## src/rtl/predecode_stage_n.sv

```systemverilog
// N-lane pre-decode stage between fetch and rename: per-lane operand/immediate/FU extraction,
// taken-branch lane cut-off and a 2-entry skid buffer behind a valid/ready handshake.
module predecode_stage_n #(
    parameter int unsigned LANES  = 2,
    parameter int unsigned ADDR_W = 32,
    parameter int unsigned GHR_W  = 8,
    parameter int unsigned RA_W   = 5
) (
    input  logic                      clk,
    input  logic                      rst_n,
    input  logic                      flush,
    input  logic                      in_valid,
    output logic                      in_ready,
    input  logic [LANES-1:0]          in_lane_valid,
    input  logic [32*LANES-1:0]       in_inst,
    input  logic [ADDR_W*LANES-1:0]   in_pc,
    input  logic [LANES-1:0]          in_pred_taken,
    input  logic [ADDR_W*LANES-1:0]   in_pred_target,
    input  logic [GHR_W*LANES-1:0]    in_pred_hist,
    output logic                      out_valid,
    input  logic                      out_ready,
    output logic [LANES-1:0]          out_lane_valid,
    output logic [32*LANES-1:0]       out_inst,
    output logic [ADDR_W*LANES-1:0]   out_pc,
    output logic [LANES-1:0]          out_pred_taken,
    output logic [ADDR_W*LANES-1:0]   out_pred_target,
    output logic [GHR_W*LANES-1:0]    out_pred_hist,
    output logic [2*LANES-1:0]        out_fu_type,
    output logic [RA_W*LANES-1:0]     out_rs1,
    output logic [RA_W*LANES-1:0]     out_rs2,
    output logic [RA_W*LANES-1:0]     out_rd,
    output logic [32*LANES-1:0]       out_imm,
    output logic [LANES-1:0]          out_use_imm,
    output logic [LANES-1:0]          out_rs1_is_fp,
    output logic [LANES-1:0]          out_rs2_is_fp,
    output logic [LANES-1:0]          out_rd_is_fp,
    output logic [LANES-1:0]          out_is_branch,
    output logic [LANES-1:0]          out_illegal
);

    localparam logic [1:0] AluTypeInt = 2'd0;
    localparam logic [1:0] AluTypeMul = 2'd1;
    localparam logic [1:0] AluTypeMem = 2'd2;
    localparam logic [1:0] AluTypeFo  = 2'd3;

    localparam logic [6:0] OpLui     = 7'b0110111;
    localparam logic [6:0] OpAuipc   = 7'b0010111;
    localparam logic [6:0] OpJal     = 7'b1101111;
    localparam logic [6:0] OpJalr    = 7'b1100111;
    localparam logic [6:0] OpBranch  = 7'b1100011;
    localparam logic [6:0] OpLoad    = 7'b0000011;
    localparam logic [6:0] OpStore   = 7'b0100011;
    localparam logic [6:0] OpImm     = 7'b0010011;
    localparam logic [6:0] OpOp      = 7'b0110011;
    localparam logic [6:0] OpMiscMem = 7'b0001111;
    localparam logic [6:0] OpSystem  = 7'b1110011;
    localparam logic [6:0] OpLoadFp  = 7'b0000111;
    localparam logic [6:0] OpStoreFp = 7'b0100111;
    localparam logic [6:0] OpOpFp    = 7'b1010011;
    localparam logic [6:0] OpMadd    = 7'b1000011;
    localparam logic [6:0] OpMsub    = 7'b1000111;
    localparam logic [6:0] OpNmsub   = 7'b1001011;
    localparam logic [6:0] OpNmadd   = 7'b1001111;

    typedef struct packed {
        logic              valid;
        logic [31:0]       inst;
        logic [ADDR_W-1:0] pc;
        logic              pred_taken;
        logic [ADDR_W-1:0] pred_target;
        logic [GHR_W-1:0]  pred_hist;
        logic [1:0]        fu_type;
        logic [RA_W-1:0]   rs1;
        logic [RA_W-1:0]   rs2;
        logic [RA_W-1:0]   rd;
        logic [31:0]       imm;
        logic              use_imm;
        logic              rs1_is_fp;
        logic              rs2_is_fp;
        logic              rd_is_fp;
        logic              is_branch;
        logic              illegal;
    } lane_t;

    typedef lane_t [LANES-1:0] batch_t;

    typedef enum logic [1:0] {StEmpty, StOne, StTwo} state_e;

    function automatic lane_t decode_lane(input logic [31:0] inst);
        lane_t      d;
        logic [6:0] op;
        logic [4:0] f5;
        logic       csr_imm;
        d       = '0;
        op      = inst[6:0];
        f5      = inst[31:27];
        csr_imm = (op == OpSystem) && inst[14];
        d.inst  = inst;
        d.rs1   = RA_W'(inst[19:15]);
        d.rd    = RA_W'(inst[11:7]);
        case (op)
            OpLui, OpAuipc: begin
                d.rs1     = '0;
                d.imm     = {inst[31:12], 12'b0};
                d.use_imm = 1'b1;
            end
            OpJal: begin
                d.rs1       = '0;
                d.imm       = {{11{inst[31]}}, inst[31], inst[19:12], inst[20], inst[30:21], 1'b0};
                d.use_imm   = 1'b1;
                d.is_branch = 1'b1;
            end
            OpJalr: begin
                d.imm       = {{20{inst[31]}}, inst[31:20]};
                d.use_imm   = 1'b1;
                d.is_branch = 1'b1;
            end
            OpBranch: begin
                d.rs2       = RA_W'(inst[24:20]);
                d.rd        = '0;
                d.imm       = {{19{inst[31]}}, inst[31], inst[7], inst[30:25], inst[11:8], 1'b0};
                d.use_imm   = 1'b1;
                d.is_branch = 1'b1;
            end
            OpLoad, OpMiscMem: begin
                d.imm     = {{20{inst[31]}}, inst[31:20]};
                d.use_imm = 1'b1;
                d.fu_type = AluTypeMem;
            end
            OpStore: begin
                d.rs2     = RA_W'(inst[24:20]);
                d.rd      = '0;
                d.imm     = {{20{inst[31]}}, inst[31:25], inst[11:7]};
                d.use_imm = 1'b1;
                d.fu_type = AluTypeMem;
            end
            OpImm: begin
                d.imm     = {{20{inst[31]}}, inst[31:20]};
                d.use_imm = 1'b1;
            end
            OpOp: begin
                d.rs2     = RA_W'(inst[24:20]);
                d.fu_type = (inst[31:25] == 7'b0000001) ? AluTypeMul : AluTypeInt;
            end
            OpSystem: begin
                if (csr_imm) begin
                    d.rs1     = '0;
                    d.imm     = {27'b0, inst[19:15]};
                    d.use_imm = 1'b1;
                end else begin
                    d.imm = {{20{inst[31]}}, inst[31:20]};
                end
            end
            OpLoadFp: begin
                d.imm      = {{20{inst[31]}}, inst[31:20]};
                d.fu_type  = AluTypeFo;
                d.rd_is_fp = 1'b1;
            end
            OpStoreFp: begin
                d.rs2       = RA_W'(inst[24:20]);
                d.rd        = '0;
                d.imm       = {{20{inst[31]}}, inst[31:25], inst[11:7]};
                d.fu_type   = AluTypeFo;
                d.rs2_is_fp = 1'b1;
            end
            OpOpFp: begin
                d.rs2       = RA_W'(inst[24:20]);
                d.fu_type   = AluTypeFo;
                // int->fp moves/converts read an integer source; compares/fp->int write one
                d.rs1_is_fp = !(f5 == 5'b11010 || f5 == 5'b11110);
                d.rs2_is_fp = 1'b1;
                d.rd_is_fp  = !(f5 == 5'b10100 || f5 == 5'b11000 || f5 == 5'b11100);
            end
            OpMadd, OpMsub, OpNmsub, OpNmadd: begin
                d.rs2       = RA_W'(inst[24:20]);
                d.fu_type   = AluTypeFo;
                d.rs1_is_fp = 1'b1;
                d.rs2_is_fp = 1'b1;
                d.rd_is_fp  = 1'b1;
            end
            default: d.illegal = 1'b1;
        endcase
        if (inst[1:0] != 2'b11) begin
            d.illegal = 1'b1;
        end
        if (d.illegal) begin
            d         = '0;
            d.inst    = inst;
            d.illegal = 1'b1;
        end
        return d;
    endfunction

    state_e         state_q, state_d;
    batch_t         slot0_q, slot0_d;
    batch_t         slot1_q, slot1_d;
    logic           in_ready_q, in_ready_d;
    logic           out_valid_q, out_valid_d;
    logic [LANES-1:0] cut_valid;
    batch_t         new_batch;
    logic           push;
    logic           pop;

    always_comb begin
        logic taken_seen;
        taken_seen = 1'b0;
        cut_valid  = '0;
        new_batch  = '0;
        for (int i = 0; i < LANES; i++) begin
            cut_valid[i] = in_lane_valid[i] & ~taken_seen;
            if (cut_valid[i]) begin
                new_batch[i]             = decode_lane(in_inst[i*32 +: 32]);
                new_batch[i].valid       = 1'b1;
                new_batch[i].pc          = in_pc[i*ADDR_W +: ADDR_W];
                new_batch[i].pred_taken  = in_pred_taken[i];
                new_batch[i].pred_target = in_pred_target[i*ADDR_W +: ADDR_W];
                new_batch[i].pred_hist   = in_pred_hist[i*GHR_W +: GHR_W];
                if (in_pred_taken[i]) begin
                    taken_seen = 1'b1;
                end
            end
        end
    end

    always_comb begin
        push    = in_valid & in_ready_q & ~flush & (|cut_valid);
        pop     = out_valid_q & out_ready;
        state_d = state_q;
        slot0_d = slot0_q;
        slot1_d = slot1_q;
        if (flush) begin
            state_d = StEmpty;
        end else begin
            case (state_q)
                StEmpty: begin
                    if (push) begin
                        slot0_d = new_batch;
                        state_d = StOne;
                    end
                end
                StOne: begin
                    if (push && pop) begin
                        slot0_d = new_batch;
                    end else if (push) begin
                        slot1_d = new_batch;
                        state_d = StTwo;
                    end else if (pop) begin
                        state_d = StEmpty;
                    end
                end
                StTwo: begin
                    if (pop) begin
                        slot0_d = slot1_q;
                        state_d = StOne;
                    end
                end
                default: state_d = StEmpty;
            endcase
        end
        in_ready_d  = (state_d != StTwo);
        out_valid_d = (state_d != StEmpty);
    end

    always_ff @(posedge clk or negedge rst_n) begin
        if (!rst_n) begin
            state_q     <= StEmpty;
            slot0_q     <= '0;
            slot1_q     <= '0;
            in_ready_q  <= 1'b1;
            out_valid_q <= 1'b0;
        end else begin
            state_q     <= state_d;
            slot0_q     <= slot0_d;
            slot1_q     <= slot1_d;
            in_ready_q  <= in_ready_d;
            out_valid_q <= out_valid_d;
        end
    end

    assign in_ready  = in_ready_q;
    assign out_valid = out_valid_q;

    always_comb begin
        for (int i = 0; i < LANES; i++) begin
            out_lane_valid[i]                       = slot0_q[i].valid;
            out_inst[i*32 +: 32]                    = slot0_q[i].inst;
            out_pc[i*ADDR_W +: ADDR_W]              = slot0_q[i].pc;
            out_pred_taken[i]                       = slot0_q[i].pred_taken;
            out_pred_target[i*ADDR_W +: ADDR_W]     = slot0_q[i].pred_target;
            out_pred_hist[i*GHR_W +: GHR_W]         = slot0_q[i].pred_hist;
            out_fu_type[i*2 +: 2]                   = slot0_q[i].fu_type;
            out_rs1[i*RA_W +: RA_W]                 = slot0_q[i].rs1;
            out_rs2[i*RA_W +: RA_W]                 = slot0_q[i].rs2;
            out_rd[i*RA_W +: RA_W]                  = slot0_q[i].rd;
            out_imm[i*32 +: 32]                     = slot0_q[i].imm;
            out_use_imm[i]                          = slot0_q[i].use_imm;
            out_rs1_is_fp[i]                        = slot0_q[i].rs1_is_fp;
            out_rs2_is_fp[i]                        = slot0_q[i].rs2_is_fp;
            out_rd_is_fp[i]                         = slot0_q[i].rd_is_fp;
            out_is_branch[i]                        = slot0_q[i].is_branch;
            out_illegal[i]                          = slot0_q[i].illegal;
        end
    end

endmodule

```

## config.mk

```make
export PLATFORM = ihp-sg13g2
export DESIGN_NAME = predecode_stage_n
export DESIGN_NICKNAME = d
export VERILOG_FILES = /design/src/rtl/predecode_stage_n.sv
export SDC_FILE = /design/constraint.sdc
export NUM_CORES = 1
export LEC_CHECK = 0
export BUFFER_PORTS_ARGS = -buffer_cell sg13g2_buf_2
export CAP_MARGIN = 20
export CORE_ASPECT_RATIO = 1.5
export CORE_MARGIN = 20
export CORE_UTILIZATION = 27
export CTS_BUF_LIST = sg13g2_buf_8
export DETAILED_ROUTE_END_ITERATION = 10
export SYNTH_ARGS = -nofsm -noshare
export SYNTH_HDL_FRONTEND = slang
export SYNTH_SLANG_ARGS = --single-unit
```

## constraint.sdc

```tcl
create_clock -name clk -period 3.3 [get_ports clk]
set_clock_uncertainty 0.1 [all_clocks]
set_input_delay 0.66 -clock clk [delete_from_list [all_inputs] [get_ports clk]]
set_output_delay 0.66 -clock clk [all_outputs]
set_load 0.01 [all_outputs]
```

==> results.json, run 1 <==
{
  "status": "finished with violations",
  "violations": "max-fanout violations",
  "drv_slew": 0,
  "io_pins": 541,
  "layout_setup_ws_ns": 0.7987,
  "ys_seq_area_frac": 0.5474,
  "drv_fanout": 2,
  "final_area_sq_um": 65520,
  "ys.warnings.count": 1,
  "dr.first_iter.drc_count": 1874,
  "nWellTaps": 0,
  "postCtsSetupRepairBufs": 0,
  "place_ws_ns": 0.6818,
  "cts_max_path_buffers": 3,
  "nets": 4495,
  "die_w_um": 418.4,
  "layout-drive-gt1-share": 0.1643,
  "synthToLayoutAreaGrowth_pct": 12.97,
  "globalRoute.totalOverflow": 0,
  "root_buffer": "buf_8",
  "crit_path_max_fanout": 8,
  "powerDensity_nw_per_um2": 326.5,
  "postLayoutCoreUtil": 0.3076,
  "path_class": "flip-flop to flip-flop",
  "synthCells": 3470,
  "arrival_ns": 2.69,
  "cts_buffers": 99,
  "die-height_um": 607.6,
  "route.vias.total": 28020,
  "coreArea_sq_um": 213000,
  "irDropWorstVdd_mv": 5.476,
  "rows": 149,
  "drt_first_pass_iters": 5,
  "route.metal3.wl_mm": 71.55,
  "period_needed_ns": 2.501,
  "fin_cells": 4297,
  "wl_metal4_mm": 6.203,
  "final_common_cell": "nand2_1",
  "relSlewSlack": 0.7582,
  "numPortBuffers": 540,
  "fillers": 14130,
  "cts_tree": "done",
  "cts_sinks": 648,
  "gp_congestion": 0.6007,
  "path_clk_slew_ns": 0.03,
  "vias_per_cell": 6.520,
  "end_kind": "flip-flop",
  "dp.cells": 4177,
  "finalSetupTns_ns": 0,
  "tightest_slew_ns": 0.6062,
  "worstSetupStartpointType": "flip-flop",
  "wl_per_cell_um": 35.97,
  "ant_nets": 0,
  "grt_max_degree": 17,
  "finalHoldViolCount": 0,
  "layout_common_cells": "674 x nand2_1, 648 x dfrbpq_1, 598 x o21ai_1",
  "start_util": 0.2723,
  "dieArea_sq_um": 254300,
  "syn_nets": 3687,
  "critPathRequiredTime_ns": 3.49,
  "fmax_ghz": 0.3998,
  "yosys_register_bits": 648,
  "drt-total-wl_mm": 154.6,
  "fin_crit_sh": 0.7580,
  "postPlaceCellArea_sq_um": 62820,
  "hp-class": "flip-flop to flip-flop",
  "ctsResizeCount": 0,
  "syn-cell-area_sq_um": 58000,
  "wl_metal2_mm": 76.78,
  "drc": 0,
  "clk_latency_ns": 0.43,
  "max_cap_viol_count": 0,
  "grt_pass1_vias": 27690,
  "rsz0062_at_grt": "no",
  "dpl.hpwl_mm": 126.7,
  "setup_violations": 0,
  "ctsHoldBuffers": 0,
  "grt_pass1_wl_mm": 220.4,
  "grt_util_all_layers": 0.07666,
  "cts.htree.levels": 4,
  "yosys.cell_types.count": 33,
  "grt_antenna_before_repair": 0,
  "syn_avg_cell_area_sq_um": 16.71,
  "power.leakage_nw": 9540,
  "ys.flop_type": "dfrbpq_1"
}
==> synth_stat cells, types with 24 or more instances <==
cell | n | area share
a21oi_1 | 224 | 0.035
and2_1 | 46 | 0.0072
a22oi_1 | 75 | 0.014
a21o_1 | 24 | 0.0053
or2_1 | 31 | 0.0048
nand2_1 | 674 | 0.084
dfrbpq_1 | 648 | 0.55
nand2b_1 | 29 | 0.0045
a221oi_1 | 25 | 0.0063
buf_2 | 93 | 0.015
buf_1 | 113 | 0.014
nor2_1 | 223 | 0.028
nor3_1 | 74 | 0.012
o21ai_1 | 598 | 0.094
nand3_1 | 119 | 0.019
mux2_1 | 131 | 0.041
inv_1 | 97 | 0.0091
buf_4 | 130 | 0.033
==> kinds of logic after synthesis <==
family                 synth area share
AND/OR/NAND/NOR                  0.1774
AO/OA/AOI/OAI                    0.1544
flip-flops                       0.5474
buffers and inverters           0.07968
multiplexers                    0.04098
XOR/XNOR                      0.0002503
==> path summary, 6_finish.rpt <==
path,start,endpoint,slack [ns],depth (start not counted)
min in group asynchronous,rst_n,out_inst[15],0.54,2
worst max register to register,state_q[1],out_pc[15],0.80,10
max in group asynchronous,rst_n,out_imm[7],1.71,5
worst min register to register,out_pc[27],out_pc[27],0.18,2
worst max-delay path,state_q[1],out_pc[15],0.80,10
worst min-delay path,out_pc[27],out_pc[27],0.18,2
==> registers in the layout, indices dropped and copies added, names as in the netlist, 4 cells and up <==
register	count
slot1_q	322
out_imm	64
out_inst	64
out_pc	64
out_pred_target	64
out_pred_hist	16
out_rd	10
out_rs1	10
out_rs2	10
out_fu_type	4
==> layer usage <==
metal | up-vias | GRT usage | part of all wire
Metal5 | - | 0 | 0.00030
Metal3 | 775 | 0.1272 | 0.46
Metal2 | 13330 | 0.1818 | 0.50
Metal4 | 4 | 0.002779 | 0.040
Metal1 | 13910 | - | -
==> per-stage QoR <==
step | hold slack, ns | power (W)
after global placement | 0.1712 | 0.01684
after global routing | 0.1826 | 0.02223
after CTS | 0.1847 | 0.02151
after detailed placement | 0.1755 | 0.01693
after floorplan | 0.1623 | 0.01518
final | 0.1808 | 0.02139
==> power by group <==
group | switching, W | internal [W] | total (W)
sequential | 0.000628 | 0.0131 | 0.0137
clock | 0.00210 | 0.00252 | 0.00463
combinational | 0.00182 | 0.00125 | 0.00308
total | 0.00455 | 0.0168 | 0.0214
==> layout make-up <==
class	count	area, sq um	share of cell area
clock inverter	6	36.29	0.0005538
timing repair buffer	1066	8911	0.1360
inverter	97	528.0	0.008058
sequential	648	31740	0.4845
antenna	1	5.443	0.00008307
multi-input combinational	2366	21630	0.3302
clock buffer	113	2665	0.04068
==> critical path, stage by stage, from the launching register on <==
cell	delay, ns
dfrbpq_1	0.26
nor2b_1	0.53
buf_2	0.33
buf_1	0.25
buf_1	0.20
buf_1	0.15
buf_1	0.15
buf_1	0.17
nor2_1	0.07
a21oi_1	0.08
o21ai_1	0.08
Power figures use the tool's default switching activity.
==> run 2: changes to the inputs <==
clock period = 2.44 ns   (was 3.3 ns; I/O delays follow)
==> results.json, run 2 (synthesis gave the netlist of run 1 again) <==
{
  "status": "finished with violations",
  "violations": "max-fanout violations",
  "slowest_delay_ns": 0.42,
  "drt_first_pass_iters": 4,
  "layout_common_cells": "674 x nand2_1, 648 x dfrbpq_1, 598 x o21ai_1",
  "nWellTaps": 0,
  "root_buffer": "buf_8",
  "arrival_ns": 2.14,
  "fmax_ghz": 0.5116,
  "whs_ns": 0.1559,
  "topRoutingLayerUsed": "Metal5",
  "synthToLayoutAreaGrowth_pct": 14.74,
  "grt_util_all_layers": 0.07704,
  "crit_path_start": "in_ready",
  "grt_antenna_before_repair": 2,
  "wl_per_cell_um": 35.50,
  "multi_input_area_sq_um": 21630,
  "period_needed_ns": 1.955,
  "route.metal3.wl_mm": 70.58,
  "die_w_um": 418.4,
  "hold_start": "flush",
  "irDropWorstVdd_mv": 12.80,
  "dr.first_iter.drc_count": 1756,
  "wl_metal4_mm": 7.436,
  "worstPathCellList": "nand2b_1, nor4_2, nand2_2, buf_8, buf_1, nor3_1, a22oi_1",
  "worstSetupStartpointType": "flip-flop",
  "grt_pass1_wl_mm": 221.5,
  "reg2reg_from": "in_ready",
  "dieArea_sq_um": 254300,
  "nets": 4573,
  "insertedDiodeCount": 0,
  "internal_power_w": 0.02293,
  "final_area_sq_um": 66550,
  "drc": 0,
  "ant_nets": 0,
  "gp_congestion": 0.6059,
  "tightest_slew_ns": 0.4914,
  "power_frac_comb": 0.145,
  "end_kind": "flip-flop",
  "rsz0062_at_grt": "no",
  "finalSetupTns_ns": 0,
  "p_sw_frac": 0.2123,
  "ctsResizeCount": 0,
  "route.vias.total": 27940,
  "vias_per_cell": 6.387,
  "top_register": "slot1_q",
  "cts_tree": "done",
  "globalRoute.totalOverflow": 0,
  "rows": 149,
  "layout-drive-gt1-share": 0.1735,
  "postPlaceCellArea_sq_um": 63770,
  "switching_power_w": 0.006180,
  "path_class": "flip-flop to flip-flop",
  "postCtsSetupRepairBufs": 0,
  "final_common_cell": "nand2_1",
  "drv_slew": 0,
  "clockPowerShare": 0.219,
  "coreArea_sq_um": 213000,
  "dpl.hpwl_mm": 127.9,
  "drv_fanout": 1,
  "largest_reg_flops": 322,
  "cp_top_family": "simple AND/OR/NAND/NOR gates",
  "path_buf_inv": 2,
  "relSlewSlack": 0.8040,
  "register_area_sq_um": 31740,
  "grt_pass1_vias": 27700,
  "drt-total-wl_mm": 155.3,
  "postLayoutCoreUtil": 0.3124,
  "seq_power_share": 0.636,
  "die-height_um": 607.6,
  "ctsHoldBuffers": 0,
  "crit_path_max_fanout": 8,
  "cts_buffers": 100,
  "path_clk_slew_ns": 0.04,
  "power.leakage_nw": 9504,
  "powerDensity_nw_per_um2": 437.5,
  "cts_max_path_buffers": 3,
  "finalHoldViolCount": 0,
  "hp-class": "input pin to flip-flop",
  "cts_sinks": 648,
  "critPathRequiredTime_ns": 2.63,
  "fin_crit_sh": 0.8010,
  "crit_path_top_delay_cell": "nand2_2",
  "setup_violations": 0,
  "cts.htree.levels": 4,
  "grt_max_degree": 17,
  "wl_metal2_mm": 77.16,
  "max_cap_viol_count": 0,
  "clk_latency_ns": 0.43,
  "start_util": 0.2723,
  "fillers": 14010,
  "numPortBuffers": 540,
  "io_pins": 541
}
## run 2: changes by cell type in the layout (fill, tap and decap cells not counted), sizes merged
cell,change
antennanp,-1
inv,-3
buf,+81
## run 2: area by class of cell
class	count	share of cell area
Inverter	97	0.007934
Clock inverter	3	0.0002726
Sequential cell	648	0.4770
Timing Repair Buffer	1143	0.1482
Clock buffer	117	0.04147
Multi-Input combinational cell	2366	0.3251
## run 2: routing by layer
layer / up-vias / global-route usage
Metal5: - / 0
Metal2: 13070 / 0.1837
Metal1: 14080 / -
Metal3: 774 / 0.1256
Metal4: 12 / 0.004560
## run 2: through the flow
stage | instances | power [W] | setup WS (ns)
floorplan | 3470 | 0.02053 | 0.7497
CTS | 4374 | 0.02931 | 0.4550
detailed placement | 4254 | 0.02298 | 0.09752
global placement | 4253 | 0.02285 | 0.1465
global route | 4374 | 0.03029 | 0.2881
finish | 4374 | 0.02911 | 0.4855
## run 2: worst paths after layout
| check | endpoint | slack, ns | cells after the start |
|---|---|---|---|
| setup / recovery | slot1_q[180] | 0.49 | 7 |
| hold / removal | state_q[0] | 0.16 | 2 |
| setup reg to reg | slot1_q[180] | 0.49 | 7 |
| hold reg to reg | out_inst[16] | 0.18 | 2 |
| max in group asynchronous | out_rd[6] | 1.12 | 4 |
| min in group asynchronous | slot1_q[200] | 0.48 | 2 |
## run 2: power by group through the flow
stage,registers [W],logic [W],clock network (W)
6_report,0.0185,0.00422,0.00637
5_1_grt,0.0187,0.00474,0.00685
4_1_cts,0.0185,0.00432,0.00645
3_5_place_dp,0.0187,0.00430,0
3_3_place_gp,0.0186,0.00422,0
2_1_floorplan,0.0186,0.00189,0
==> run 3: changes to the inputs <==
clock period = 1.6 ns   (was 2.44 ns; I/O delays follow)
==> results.json, run 3 (synthesis gave the netlist of run 1 again) <==
{
  "die-height_um": 607.6,
  "drt-total-wl_mm": 162.8,
  "globalRoute.totalOverflow": 0,
  "start_util": 0.2723,
  "dpl.hpwl_mm": 132.8,
  "vias_per_cell": 6.162,
  "critPathRequiredTime_ns": 1.78,
  "grt_util_all_layers": 0.08110,
  "largest_reg_flops": 322,
  "hold_start": "in_pred_target[7]",
  "finalHoldViolCount": 0,
  "setup_violations": 2,
  "cts_max_path_buffers": 3,
  "fillers": 13540,
  "drt_first_pass_iters": 5,
  "irDropWorstVdd_mv": 8.343,
  "r2r_slack_ns": 0.05,
  "numPortBuffers": 540,
  "total_power_w": 0.04508,
  "top_register": "slot1_q",
  "powerDensity_nw_per_um2": 606.4,
  "synthToLayoutAreaGrowth_pct": 28.16,
  "path_class": "input pin to flip-flop",
  "path_buf_inv": 3,
  "cts_buffers": 100,
  "nWellTaps": 0,
  "violations": "max-fanout violations, negative setup slack",
  "relSlewSlack": 0.8197,
  "dr.first_iter.drc_count": 1631,
  "postPlaceCellArea_sq_um": 69370,
  "cts_tree": "done",
  "cpMostUsedCell": "buf_2",
  "io_pins": 541,
  "root_buffer": "buf_8",
  "rr_endpoint": "out_inst[53]",
  "worstSetupStartpointType": "input pin",
  "postLayoutCoreUtil": 0.3489,
  "layout_setup_ws_ns": -0.01241,
  "finalSetupTns_ns": -0.02167,
  "nets": 5098,
  "layout-drive-gt1-share": 0.2196,
  "grt_antenna_before_repair": 2,
  "status": "finished with violations",
  "fmax_ghz": 0.6202,
  "route.vias.total": 30190,
  "hold_end": "slot1_q[70]",
  "fin_crit_sh": 1.008,
  "tightest_slew_ns": 0.4521,
  "final_common_cell": "buf_2",
  "clk_latency_ns": 0.42,
  "cts.htree.levels": 4,
  "cp_top_family": "buffers and inverters",
  "grt_pass1_wl_mm": 235.2,
  "holdPathStages": 3,
  "rows": 149,
  "dieArea_sq_um": 254300,
  "cts_sinks": 648,
  "gp_congestion": 0.6066,
  "power.leakage_nw": 9173,
  "crit_path_start": "in_inst[33]",
  "arrival_ns": 1.80,
  "wl_per_cell_um": 33.22,
  "grt_pass1_vias": 30110,
  "layout_common_cells": "718 x buf_2, 674 x nand2_1, 647 x dfrbpq_1",
  "reg2reg_depth": 9,
  "whs_ns": 0.07477,
  "reg2reg_from": "in_ready",
  "max_cap_viol_count": 0,
  "ant_nets": 0,
  "die_w_um": 418.4,
  "drv_slew": 0,
  "crit_path_top_delay_cell": "dlygate4sd3_1",
  "period_needed_ns": 1.612,
  "coreArea_sq_um": 213000,
  "drv_fanout": 1,
  "drc": 0,
  "crit_path_max_fanout": 6,
  "worstPathCellList": "dlygate4sd3_1, buf_2, nand2_1, a221oi_1, buf_2, nand4_1, mux2_1, o21ai_1",
  "end_kind": "flip-flop",
  "grt_max_degree": 17,
  "rsz0062_at_grt": "no",
  "final_area_sq_um": 74330,
  "path_clk_slew_ns": 0.03,
  "hp-class": "input pin to flip-flop",
  "slowest_delay_ns": 0.40
}
-- run 3: changes by cell type in the layout (fill, tap and decap cells not counted), moves of 2 or more --
cell           change
buf_1             +77
buf_16             +9
buf_2            +130
buf_4             +71
buf_8            +101
dlygate4sd3_1    +133
inv_1              +2
inv_4              +2
-- run 3: final cells by class --
| cell class | count | area, sq um | area share |
|---|---|---|---|
| flip-flops and latches | 648 | 31750 | 0.4271 |
| multi-input cells | 2366 | 21650 | 0.2912 |
| repair buffers | 1668 | 17690 | 0.2380 |
| clock buffers | 113 | 2665 | 0.03586 |
| inverters | 97 | 528.0 | 0.007103 |
| clock inverters | 7 | 50.80 | 0.0006835 |
| diodes | 1 | 5.443 | 0.00007323 |
-- run 3: worst register-to-register path, stage by stage (launching register included) --
cell      delay, ns
dfrbpq_1       0.18
nand2b_2       0.13
or4_1          0.21
a22oi_1        0.11
buf_2          0.11
buf_8          0.09
buf_8          0.10
buf_16         0.07
buf_2          0.13
mux2_1         0.19
-- run 3: how the worst max path moves through the flow --
| stage | end | cells past startpoint |
|---|---|---|
| 2_1_floorplan | out_inst[27] | 8 |
| 3_3_place_gp | out_imm[42] | 9 |
| 3_5_place_dp | out_pred_hist[8] | 11 |
| 4_1_cts | out_rd[4] | 7 |
| 5_1_grt | out_imm[62] | 8 |
| 6_report | out_rd[7] | 8 |
-- run 3: stage by stage --
step	setup slack (ns)	std cells
floorplan	0.07772	3470
global placement	-0.1915	4640
detailed placement	-0.3429	4643
CTS	0.0005049	4873
global route	0.006611	4899
finish	-0.01241	4900
-- run 3: where the power goes --
| group | switching, W | internal [W] |
|---|---|---|
| registers | 0.00132 | 0.0269 |
| clock network | 0.00436 | 0.00521 |
| logic | 0.00394 | 0.00330 |
-- run 3: metal layers --
layer | global-route usage | wire length [um]
Metal3 | 0.1305 | 72760
Metal4 | 0.002337 | 6518
Metal2 | 0.1980 | 83490
Metal5 | 0 | 34
-- run 3: what timing repair did --
| item | in CTS | in global routing |
|---|---|---|
| setup endpoints to repair | 8 | 94 |
| pin swaps | 1 | 1 |
| hold buffers | 110 | 23 |
| setup buffers | 0 | 3 |
| hold endpoints to repair | 155 | 26 |
| resized for setup | 2 | 6 |
